**src/rtl/kyber_pkg.sv**
```systemverilog
// Shared Kyber constants and the decoder FSM state type used by byte_decode_stream.
package kyber_pkg;

  localparam int unsigned KYBER_Q = 3329;
  localparam int unsigned KYBER_N = 256;

  typedef enum logic [1:0] {
    IDLE,
    RUN,
    DONE
  } decode_state_e;

endpackage

```
**src/rtl/decode_bit_acc.sv**
```systemverilog
// LSB-first bit accumulator: bytes are appended above the valid bits, D-bit
// coefficients are popped from the bottom; push and pop may share a cycle.
module decode_bit_acc #(
  parameter int D     = 12,
  parameter int ACC_W = D + 7
) (
  input  logic                         clk,
  input  logic                         rst,
  input  logic                         i_push,
  input  logic [7:0]                   i_byte,
  input  logic                         i_pop,
  output logic [D-1:0]                 o_coeff,
  output logic [$clog2(ACC_W+1)-1:0]   o_cnt,
  output logic                         o_room
);

  localparam int CW = $clog2(ACC_W + 1);

  logic [ACC_W-1:0] r_acc;
  logic [CW-1:0]    r_cnt;
  logic [ACC_W-1:0] w_accAfter;
  logic [CW-1:0]    w_cntAfter;

  // The pop is applied first so a same-cycle push lands right above the survivors.
  always_comb begin
    w_accAfter = r_acc;
    w_cntAfter = r_cnt;
    if (i_pop) begin
      w_accAfter = r_acc >> D;
      w_cntAfter = r_cnt - CW'(D);
    end
  end

  assign o_room  = (32'(w_cntAfter) + 32'd8) <= 32'(ACC_W);
  assign o_coeff = r_acc[D-1:0];
  assign o_cnt   = r_cnt;

  always_ff @(posedge clk or negedge rst) begin
    if (!rst) begin
      r_acc <= '0;
      r_cnt <= '0;
    end else if (i_push) begin
      r_acc <= w_accAfter | (ACC_W'(i_byte) << w_cntAfter);
      r_cnt <= w_cntAfter + CW'(8);
    end else begin
      r_acc <= w_accAfter;
      r_cnt <= w_cntAfter;
    end
  end

endmodule

```
**src/rtl/byte_decode_stream.sv**
```systemverilog
// Streaming ByteDecode_D: unpacks NUM_COEFFS*D/8 bytes into NUM_COEFFS D-bit coefficients.
// Optional macro DECODE_MODQ_CHK_EN adds a sticky err flag for coefficients >= KYBER_Q.
module byte_decode_stream
  import kyber_pkg::*;
#(
  parameter int D          = 12,
  parameter int NUM_COEFFS = 256
) (
  input  logic         clk,
  input  logic         rst,
  input  logic         start,
  input  logic [7:0]   in_byte,
  input  logic         in_valid,
  output logic         in_ready,
  output logic [D-1:0] out_coeff,
  output logic         out_valid,
  input  logic         out_ready,
  output logic [7:0]   out_idx,
  output logic         done,
  output logic         busy,
  output logic         err
);

  localparam int ACC_W       = D + 7;
  localparam int CW          = $clog2(ACC_W + 1);
  localparam int TOTAL_BYTES = NUM_COEFFS * D / 8;
  localparam int BW          = $clog2(TOTAL_BYTES + 1);
  localparam int NW          = $clog2(NUM_COEFFS + 1);

  if (D < 1 || D > 12) begin : g_bad_d
    $error("byte_decode_stream: D=%0d outside legal range 1..12", D);
  end
  if (NUM_COEFFS % 8 != 0) begin : g_bad_n
    $error("byte_decode_stream: NUM_COEFFS=%0d is not a multiple of 8", NUM_COEFFS);
  end

  decode_state_e r_state, w_nextState;

  logic [BW-1:0] r_byteCount;
  logic [NW-1:0] r_coeffCount;
  logic [D-1:0]  r_outCoeff;
  logic          r_outValid;
  logic [7:0]    r_outIdx;

  logic [D-1:0]  w_coeff;
  logic [CW-1:0] w_cnt;
  logic          w_room;
  logic          w_push;
  logic          w_pop;
  logic          w_outFire;
  logic          w_last;
  logic          w_startAccepted;

  assign w_startAccepted = (r_state == IDLE) && start;
  assign w_outFire       = r_outValid && out_ready;
  assign w_last          = w_outFire && (r_coeffCount == NW'(NUM_COEFFS - 1));
  assign w_pop           = (r_state == RUN) && (w_cnt >= CW'(D)) && (!r_outValid || out_ready);
  assign in_ready        = (r_state == RUN) && (r_byteCount < BW'(TOTAL_BYTES)) && w_room;
  assign w_push          = in_valid && in_ready;

  decode_bit_acc #(
    .D     (D),
    .ACC_W (ACC_W)
  ) u_acc (
    .clk     (clk),
    .rst     (rst),
    .i_push  (w_push),
    .i_byte  (in_byte),
    .i_pop   (w_pop),
    .o_coeff (w_coeff),
    .o_cnt   (w_cnt),
    .o_room  (w_room)
  );

  always_ff @(posedge clk or negedge rst) begin
    if (!rst) r_state <= IDLE;
    else      r_state <= w_nextState;
  end

  always_comb begin
    w_nextState = r_state;
    case (r_state)
      IDLE:    if (start) w_nextState = RUN;
      RUN:     if (w_last) w_nextState = DONE;
      DONE:    w_nextState = IDLE;
      default: w_nextState = IDLE;
    endcase
  end

  // The output slot is refilled on the same edge it is drained, so a ready consumer sees one coefficient per cycle.
  always_ff @(posedge clk or negedge rst) begin
    if (!rst) begin
      r_byteCount  <= '0;
      r_coeffCount <= '0;
      r_outCoeff   <= '0;
      r_outValid   <= 1'b0;
      r_outIdx     <= '0;
    end else begin
      if (w_startAccepted) begin
        r_byteCount  <= '0;
        r_coeffCount <= '0;
      end else begin
        if (w_push)    r_byteCount  <= r_byteCount + BW'(1);
        if (w_outFire) r_coeffCount <= r_coeffCount + NW'(1);
      end
      if (w_pop) begin
        r_outCoeff <= w_coeff;
        r_outValid <= 1'b1;
      end else if (w_outFire) begin
        r_outValid <= 1'b0;
      end
      if (w_last || w_startAccepted) r_outIdx <= '0;
      else if (w_outFire)            r_outIdx <= r_outIdx + 8'd1;
    end
  end

`ifdef DECODE_MODQ_CHK_EN
  logic r_err;

  always_ff @(posedge clk or negedge rst) begin
    if (!rst)                                       r_err <= 1'b0;
    else if (w_startAccepted)                       r_err <= 1'b0;
    else if (w_pop && (32'(w_coeff) >= KYBER_Q))    r_err <= 1'b1;
  end

  assign err = r_err;
`else
  assign err = 1'b0;
`endif

  assign out_coeff = r_outCoeff;
  assign out_valid = r_outValid;
  assign out_idx   = r_outIdx;
  assign done      = (r_state == DONE);
  assign busy      = (r_state == RUN);

endmodule
```
**config.mk**
```make
export PLATFORM = ihp-sg13g2
export DESIGN_NAME = byte_decode_stream
export DESIGN_NICKNAME = d
export VERILOG_FILES = /design/src/rtl/kyber_pkg.sv /design/src/rtl/decode_bit_acc.sv /design/src/rtl/byte_decode_stream.sv
export SDC_FILE = /design/constraint.sdc
export NUM_CORES = 1
export LEC_CHECK = 0
export BUFFER_PORTS_ARGS = -buffer_cell sg13g2_buf_2
export CAP_MARGIN = 15
export CELL_PAD_IN_SITES_DETAIL_PLACEMENT = 1
export CELL_PAD_IN_SITES_GLOBAL_PLACEMENT = 1
export CORE_ASPECT_RATIO = 0.8
export CORE_UTILIZATION = 50
export DETAILED_ROUTE_END_ITERATION = 10
export PLACE_DENSITY = 0.88
export SYNTH_ARGS = -nofsm -noshare
export SYNTH_HDL_FRONTEND = slang
export SYNTH_SLANG_ARGS = --single-unit
```
**constraint.sdc**
```tcl
create_clock -name clk -period 2.1 [get_ports clk]
set_clock_uncertainty 0.2 [all_clocks]
set_input_delay 0.315 -clock clk [delete_from_list [all_inputs] [get_ports clk]]
set_output_delay 0.315 -clock clk [all_outputs]
set_load 0.1 [all_outputs]
```
==> results.toml, run 1 <==
[finish]
multi_input_area_mm2 = 0.002302
regArea_mm2 = 0.003086
n_antenna_cell = 0
syn2layout_area_growth_pct = 16.54
n_fill_cell = 659
layout.cells.non_filler = 384
nNetsFinal = 398
drive_gt1_frac = 0.1589

[drt]
dr.pass1.iters = 4
wl_metal3_um = 4676
wl_metal2_um = 5987
routedWlPerCell_um = 28.23
drc_errors = 0
drt_iter0_markers = 94
metal4_length_um = 176
top_layer = "Metal4"
vias_per_cell = 6.352
drt_wl_total_um = 10840
antenna_left = 0
vias = 2439

[floorplanning]
io_pins = 38
core_mm2 = 0.01067
rows = 24
die_w_um = 153.3
fp.dieArea_mm2 = 0.01986
tapCellCount = 0
fp.dieH_um = 129.6
start_util = 0.5243

[critical_path]
crit_type = "flip-flop to flip-flop"
crit_path_end_kind = "flip-flop"
required_ns = 2.11
reg2reg_depth = 7
r2r-end = "u_acc.r_acc[10]$_DFF_PN0_"
cp-start-kind = "flip-flop"
reg2reg_slack_ns = 0.22
arrival_ns = 1.89
rr_startpoint = "u_acc.o_cnt[2]$_DFF_PN0_"
worstPathMaxFanout = 8

[pwr]
power_mw = 5.134
leakagePower_nw = 265.2
powerDensity_mw_per_mm2 = 787.5
peakVddDrop_v = 0.01169

[clocking]
clock_path_buffers = 2
cts.sinks = 63
cts_resized = 0
cts_setup_buffers = 0
cts_tree = "done"
cts_root_buf = "buf_4"
numCtsBuffers = 17
htree_levels = 4
clk_latency_ns = 0.33
hold_buffers = 7
clk_pin_slew_ns = 0.03

[timing]
drv_fanout = 1
tns_ns = 0
hold_viol_final = 0
finalSetupViolCount = 0
worst_pin_slew_ns = 0.3233
fin_crit_ns = 1.879
max_slew_margin = 0.8711
rsz0062_at_grt = "false"
finalCritPeriodShare = 0.8949
clock.fmax_ghz = 0.5321
finalMaxSlewViolations = 0

[synth]
synthCells = 310
syn_nets = 323
netlist_area_mm2 = 0.005594
ys_ff_latch = 63
yosys.cell_count.top_type = "dfrbpq_1"
synth_ff_type = "dfrbpq_1"
synthDistinctLibCells = 34
netlist.top_cell.by_area = "dfrbpq_1"
synth-seq-area-share = 0.5518
post-synth-top-area-fraction = 0.5518
synthTopCellsByArea = "dfrbpq_1 (55%), mux2_1 (6.8%), nor2_1 (4.4%), nand2_1 (3.8%), a21o_1 (3.0%)"
ys_warn_count = 1
synth_common_cells = "dfrbpq_1 (63), nor2_1 (34), nand2_1 (29), mux2_1 (21), o21ai_1 (18)"
synth_area_per_cell_um2 = 18.04

[grt]
grt_pass1_vias = 2622
grt_antenna_before_repair = 0
track_usage = 0.07596
overflow = 0
grt_pass1_wl_um = 17040
grt_max_degree = 17

[run_status]
violations = "max-fanout violations"
status = "finished, violations left"

[place]
io_buffers = 36
gp_congestion = 0.4530
placedCellCount = 357
place_hpwl_um = 8108

[run]
cap_violations = 0

[min_path]
min_path_type = "primary input to asynchronous set/reset pin"
[cell families after synthesis]
group           after synthesis  synth area share
compound gates               53            0.1005
flops                        63            0.5518
simple gates                131            0.2053
other cells                   1          0.001297
buf+inv                      27           0.03665
xor+xnor                     14           0.03633
mux                          21           0.06812
[worst max-delay path, cell delays in order (launching register included)]
cell           delay, ns
dfrbpq_1            0.22
buf_1               0.16
a21oi_1             0.13
nand2b_1            0.25
buf_1               0.21
a22oi_1             0.12
o21ai_1             0.07
dlygate4sd3_1       0.39
[how the worst max path moves through the flow]
stage | startpoint | to | slack [ns] | cells past startpoint
after floorplan | out_valid$_DFFE_PN0P_ | in_ready | 0.24 | 3
after global placement | out_ready | in_ready | 0.49 | 5
after detailed placement | out_ready | out_coeff[6]$_DFFE_PN0P_ | 0.41 | 7
after CTS | out_valid$_DFFE_PN0P_ | in_ready | 0.23 | 4
after global routing | r_state[1]$_DFFE_PN0P_ | u_acc.r_acc[10]$_DFF_PN0_ | 0.10 | 8
final | u_acc.o_cnt[2]$_DFF_PN0_ | u_acc.r_acc[10]$_DFF_PN0_ | 0.22 | 7
[routing by layer]
layer   vias to the layer above  track usage
Metal5                        -            0
Metal4                        0     0.001133
Metal3                       26       0.1164
Metal2                     1148       0.1956
Metal1                     1265            -
[sequential cells by signal, indices dropped and copies added, names as in the netlist]
| name | count |
|---|---|
| r_coeffCount | 9 |
| out_idx | 8 |
| out_valid | 1 |
| r_state | 2 |
| r_byteCount | 9 |
| out_coeff | 12 |
| u_acc.o_cnt | 3 |
| u_acc.r_acc | 19 |
[cell type report]
type | instances | share of cell area
multi-input cells | 219 | 0.3532
clock inverters | 1 | 0.0008350
repair buffers | 67 | 0.09713
tie cells | 1 | 0.001113
flip-flops and latches | 63 | 0.4734
clock buffers | 17 | 0.06012
inverters | 16 | 0.01419
[cells in the final DEF (no fill, tap or decap), types with 9 or more instances in the layout]
| cell type | synthesis | final |
|---|---|---|
| a21o_1 | 13 | 13 |
| a21oi_1 | 11 | 11 |
| and2_1 | 13 | 13 |
| buf_1 | 7 | 22 |
| buf_2 | 1 | 36 |
| buf_8 | 1 | 16 |
| dfrbpq_1 | 63 | 63 |
| dlygate4sd3_1 | 0 | 9 |
| inv_1 | 15 | 16 |
| mux2_1 | 21 | 21 |
| nand2_1 | 29 | 29 |
| nand2b_1 | 9 | 9 |
| nand3_1 | 12 | 12 |
| nor2_1 | 34 | 34 |
| o21ai_1 | 18 | 18 |
[power breakdown]
part	total [mW]	switching [mW]	internal (mW)
sequential	2.46	0.209	2.25
clock	0.901	0.327	0.574
combinational	1.77	1.15	0.626
total	5.13	1.68	3.45
[stage by stage]
stage	utilization	instance area (µm²)	hold WS [ns]	worst slack (ns)
2_1_floorplan	-	5601	0.05413	0.2409
3_3_place_gp	0.5600	5975	0.06495	0.4873
3_5_place_dp	0.5600	5975	0.06712	0.4119
4_1_cts	0.6080	6486	0.0005251	0.2350
5_1_grt	0.6111	6519	0.01270	0.1023
6_report	0.6111	6519	0.03093	0.2208
Note: power is estimated with default switching activity, not from simulation.
==> inputs of run 2 (changes only) <==
ABC_AREA = 1   (was unset)
CORE_MARGIN = 17   (was unset)
CTS_BUF_LIST = sg13g2_buf_2   (was unset)
PLACE_DENSITY = 0.9   (was 0.88)
==> results.toml, run 2 <==
[run_status]
status = "finished, violations left"
violations = "max-fanout violations"

[min_path]
min_from = "in_byte[1]"
hold_depth = 5
min_path_type = "primary input to flip-flop"

[synth]
syn_nets = 378
ys_warn_count = 1
synth-seq-area-share = 0.5616
synth_ff_type = "dfrbpq_1"
synthCells = 365
synth_area_per_cell_um2 = 15.06
synthXorXnorAreaFrac = 0.01321
synth-compound-area-share = 0.06372
synth_simple_gate_area_frac = 0.2839
netlist_area_mm2 = 0.005496
synth_common_cells = "nand2_1 (93), dfrbpq_1 (63), nor2_1 (49), inv_1 (42), nand3_1 (22)"
synthTopCellsByArea = "dfrbpq_1 (56%), nand2_1 (12%), nor2_1 (6.5%), inv_1 (4.2%), nand3_1 (3.6%)"
synth_mux_area_frac = 0.01321
synthDistinctLibCells = 26
netlist.top_cell.by_area = "dfrbpq_1"
post-synth-top-area-fraction = 0.5616
synth_comb_area_leader = "simple AND/OR/NAND/NOR gates"
ys_ff_latch = 63
yosys.cell_count.top_type = "nand2_1"

[grt]
grt_antenna_before_repair = 0
grt_max_degree = 17
grt_pass1_wl_um = 16620
track_usage = 0.07635
grt_pass1_vias = 2646
overflow = 0

[floorplanning]
tapCellCount = 0
fp.dieArea_mm2 = 0.01932
io_pins = 38
die_w_um = 151.2
fp.dieH_um = 127.8
core_mm2 = 0.01058
rows = 24
start_util = 0.5194

[place]
gp_congestion = 0.4791
io_buffers = 36
place_hpwl_um = 7902

[critical_path]
cp-start-kind = "primary input"
critPathLaunch = "out_ready"
reg2reg_depth = 8
crit_type = "primary input to output port"
required_ns = 1.58
crit_path_end_kind = "output port"
arrival_ns = 1.45
worstPathMaxFanout = 3
rr_startpoint = "r_state[0]$_DFFE_PN0P_"

[timing]
clock.fmax_ghz = 0.5081
finalMaxSlewViolations = 0
tns_ns = 0
rsz0062_at_grt = "false"
hold_viol_final = 0
finalSetupViolCount = 0
fin_crit_ns = 1.968
finalCritPeriodShare = 0.9373
worst_pin_slew_ns = 0.2951
drv_fanout = 1
hold_slack_ns = 0.05638
max_slew_margin = 0.8823

[clocking]
cts_tree = "done"
numCtsBuffers = 17
cts.sinks = 63
cts_root_buf = "buf_2"
htree_levels = 4
clock_path_buffers = 2
clk_pin_slew_ns = 0.06
clk_latency_ns = 0.32

[finish]
n_antenna_cell = 0
largest_register_ffs = 19
drive_gt1_frac = 0.1438
syn2layout_area_growth_pct = 11.56
largest_register = "u_acc.r_acc"
nNetsFinal = 452
final_common_cell = "nand2_1"
final_cell_mix = "nand2_1 (93), dfrbpq_1 (63), buf_2 (52)"

[drt]
wl_metal2_um = 5410
routedWlPerCell_um = 23.10
vias = 2509
drt_wl_total_um = 10120
antenna_left = 0
vias_per_cell = 5.728
wl_metal3_um = 4462
dr.pass1.iters = 4
drc_errors = 0
drt_iter0_markers = 110
metal4_length_um = 244

[pwr]
power_mw = 4.542
leakagePower_nw = 256.1
peakVddDrop_v = 0.01273
powerDensity_mw_per_mm2 = 740.9

[run]
cap_violations = 0
-- run 2: cell types whose count changed after synthesis, sizes merged, moves of 4 or more --
cell,previous run,this run
nand2,30,95
inv,16,46
nor2,34,52
mux2,21,4
a21o,13,0
and2,13,3
nand3,12,22
nand2b,10,1
a22oi,7,0
nand4,8,1
nor3,9,15
xor2,7,1
a21oi,12,17
and3,6,2
-- run 2: area by class of cell --
class	instances	area, µm²
Inverter	46	261.3
Tie cell	1	7.258
Sequential cell	63	3086
Clock buffer	17	154.2
Timing Repair Buffer	65	560.7
Fill cell	752	4451
Multi-Input combinational cell	245	2056
Clock inverter	1	5.443
-- run 2: worst max-delay path: stages --
cell,delay (ns)
buf_2,0.07
dlygate4sd3_1,0.38
inv_1,0.04
nand2_1,0.06
nand3_1,0.05
nand2_1,0.11
nand3_1,0.11
nand2_1,0.10
inv_1,0.05
buf_4,0.17
-- run 2: logic make-up after synthesis --
kind of cell	Yosys count
multiplexers	4
other	1
buffers and inverters	56
flip-flops	63
XOR/XNOR	5
AO/OA/AOI/OAI	38
AND/OR/NAND/NOR	198
-- run 2: routing by layer --
metal,up-vias,part of all wire,track usage
Metal4,0,0.024,0
Metal2,1129,0.53,0.1985
Metal3,44,0.44,0.1188
Metal5,-,0,0
Metal1,1336,-,-
-- run 2: report_power, final --
| part | total (mW) | switching, mW | internal, mW |
|---|---|---|---|
| Sequential | 2.38 | 0.170 | 2.21 |
| Clock | 0.417 | 0.259 | 0.158 |
| Combinational | 1.75 | 1.28 | 0.471 |
-- run 2: worst paths after layout --
path	endpoint	slack [ns]
max	in_ready	0.13
min	u_acc.r_acc[1]$_DFF_PN0_	0.06
max reg2reg	u_acc.r_acc[2]$_DFF_PN0_	0.38
min reg2reg	u_acc.r_acc[17]$_DFF_PN0_	0.08
max in group asynchronous	u_acc.r_acc[18]$_DFF_PN0_	0.80
min in group asynchronous	out_coeff[3]$_DFFE_PN0P_	0.37
-- run 2: repair_timing --
action / CTS / global route
setup endpoints to repair: 0 / 1
setup buffers: 0 / 2
gates resized for setup: 0 / 1
endpoints found under the hold margin: 1 / 1
hold buffers: 1 / 1
-- run 2: per-stage QoR --
| stage | util | area [µm²] | setup WS, ns | std cells |
|---|---|---|---|---|
| floorplan | - | 5496 | 0.3337 | 365 |
| global placement | 0.5593 | 5919 | 0.4244 | 416 |
| detailed placement | 0.5593 | 5919 | 0.2702 | 416 |
| CTS | 0.5760 | 6095 | 0.1147 | 435 |
| global route | 0.5794 | 6131 | 0.03268 | 438 |
| finish | 0.5794 | 6131 | 0.1317 | 438 |
==> inputs of run 3 (changes only) <==
MAX_ROUTING_LAYER = Metal4   (was unset)
==> results.toml, run 3 (synthesis gave the netlist of run 2 again) <==
[run_status]
status = "finished, violations left"
violations = "max-fanout violations"

[critical_path]
timing.critical_path.mode_cell = "nand2_1"
arrival_ns = 1.44
cp-start-kind = "primary input"
rr_startpoint = "r_state[0]$_DFFE_PN0P_"
reg2reg_slack_ns = 0.38
cp_slowest_cell = "dlygate4sd3_1"
critical_path.cell_chain = "buf_2, dlygate4sd3_1, inv_1, nand2_1, nand3_1, nand2_1, nand3_1, nand2_1, inv_1, buf_4"
required_ns = 1.58
crit_path_end_kind = "output port"
reg2reg_depth = 8
r2r-end = "u_acc.r_acc[9]$_DFF_PN0_"
worstPathMaxFanout = 3
crit_type = "primary input to output port"
slowest_delay_ns = 0.38

[finish]
nNetsFinal = 452
syn2layout_area_growth_pct = 11.56
largest_register_ffs = 19
n_antenna_cell = 0
final_common_cell = "nand2_1"
finalCoreUtilization = 0.5794
largest_register = "u_acc.r_acc"
final_cell_mix = "nand2_1 (93), dfrbpq_1 (63), buf_2 (52)"
drive_gt1_frac = 0.1438

[timing]
drv_fanout = 1
worst_pin_slew_ns = 0.2920
finalSetupViolCount = 0
fin_crit_ns = 1.954
finalCritPeriodShare = 0.9304
tns_ns = 0
finalMaxSlewViolations = 0
rsz0062_at_grt = "false"
clock.fmax_ghz = 0.5118
max_slew_margin = 0.8836
hold_viol_final = 0

[grt]
grt_antenna_before_repair = 0
grt_pass1_vias = 2674
grt_max_degree = 17
track_usage = 0.1074
overflow = 0
grt_pass1_wl_um = 16680

[drt]
drt_wl_total_um = 10160
antenna_left = 0
routedWlPerCell_um = 23.19
vias = 2519
vias_per_cell = 5.751
drc_errors = 0
drt_iter0_markers = 122
dr.pass1.iters = 4

[floorplanning]
fp.dieArea_mm2 = 0.01932
die_w_um = 151.2
io_pins = 38
fp.dieH_um = 127.8
core_mm2 = 0.01058
rows = 24
tapCellCount = 0
start_util = 0.5194

[clocking]
numCtsBuffers = 17
clk_latency_ns = 0.33
clock_path_buffers = 2
cts.sinks = 63
cts_tree = "done"
clk_pin_slew_ns = 0.06
cts_root_buf = "buf_2"
htree_levels = 4

[place]
io_buffers = 36
gp_congestion = 0.5897
place_hpwl_um = 7902

[min_path]
min_path_type = "primary input to flip-flop"
hold_path_end = "u_acc.r_acc[1]$_DFF_PN0_"
min_from = "in_byte[1]"
hold_depth = 5

[pwr]
leakagePower_nw = 256.1
powerDensity_mw_per_mm2 = 741.8
peakVddDrop_v = 0.01273

[run]
cap_violations = 0
-- run 3: layer usage --
layer	track usage	share of wire	vias up	wire [µm]
Metal4	0	0.019	0	192
Metal2	0.1987	0.54	1146	5503
Metal5	-	0	-	0
Metal1	-	-	1337	-
Metal3	0.1190	0.44	36	4459
-- run 3: final cells by class --
| cell class | count | area (µm²) |
|---|---|---|
| timing repair buffer | 65 | 560.7 |
| clock inverter | 1 | 5.443 |
| fill | 752 | 4451 |
| inverter | 46 | 261.3 |
| sequential | 63 | 3086 |
| multi-input combinational | 245 | 2056 |
| tie | 1 | 7.258 |
| clock buffer | 17 | 154.2 |
-- run 3: power breakdown --
group | switching (mW) | total (mW) | internal, mW
sequential | 0.170 | 2.38 | 2.21
clock | 0.262 | 0.420 | 0.158
combinational | 1.28 | 1.75 | 0.471
total | 1.71 | 4.55 | 2.84
-- run 3: critical path: cells and delay by family --
kind	cells	cell delay [ns]
and+or+nand+nor	5	0.42
buffers and inverters	5	0.70
-- run 3: how the worst max path moves through the flow --
stage	startpoint	end	slack (ns)	depth (start not counted)
CTS	r_state[0]$_DFFE_PN0P_	in_ready	0.11	7
global placement	out_ready	u_acc.r_acc[0]$_DFF_PN0_	0.42	9
detailed placement	out_ready	u_acc.r_acc[2]$_DFF_PN0_	0.27	9
finish	out_ready	in_ready	0.15	10
floorplan	r_state[0]$_DFFE_PN0P_	in_ready	0.33	7
global route	out_ready	in_ready	0.03	10
-- run 3: what timing repair did --
action	in CTS	in global routing
hold buffers	1	1
resized for setup	0	1
setup buffers	0	2
endpoints found under the setup margin	0	1
hold endpoints to repair	1	1
-- run 3: per-stage QoR --
step / cell area [µm²] / setup WS [ns] / std cells / total power [mW] / hold slack, ns
finish: 6131 / 0.1461 / 438 / 4.548 / 0.06068
global route: 6131 / 0.03268 / 438 / 4.812 / 0.01323
CTS: 6095 / 0.1147 / 435 / 4.557 / 0.01951
detailed placement: 5919 / 0.2702 / 416 / 4.138 / 0.06850
global placement: 5919 / 0.4244 / 416 / 4.053 / 0.06502
floorplan: 5496 / 0.3337 / 365 / 3.699 / 0.05415
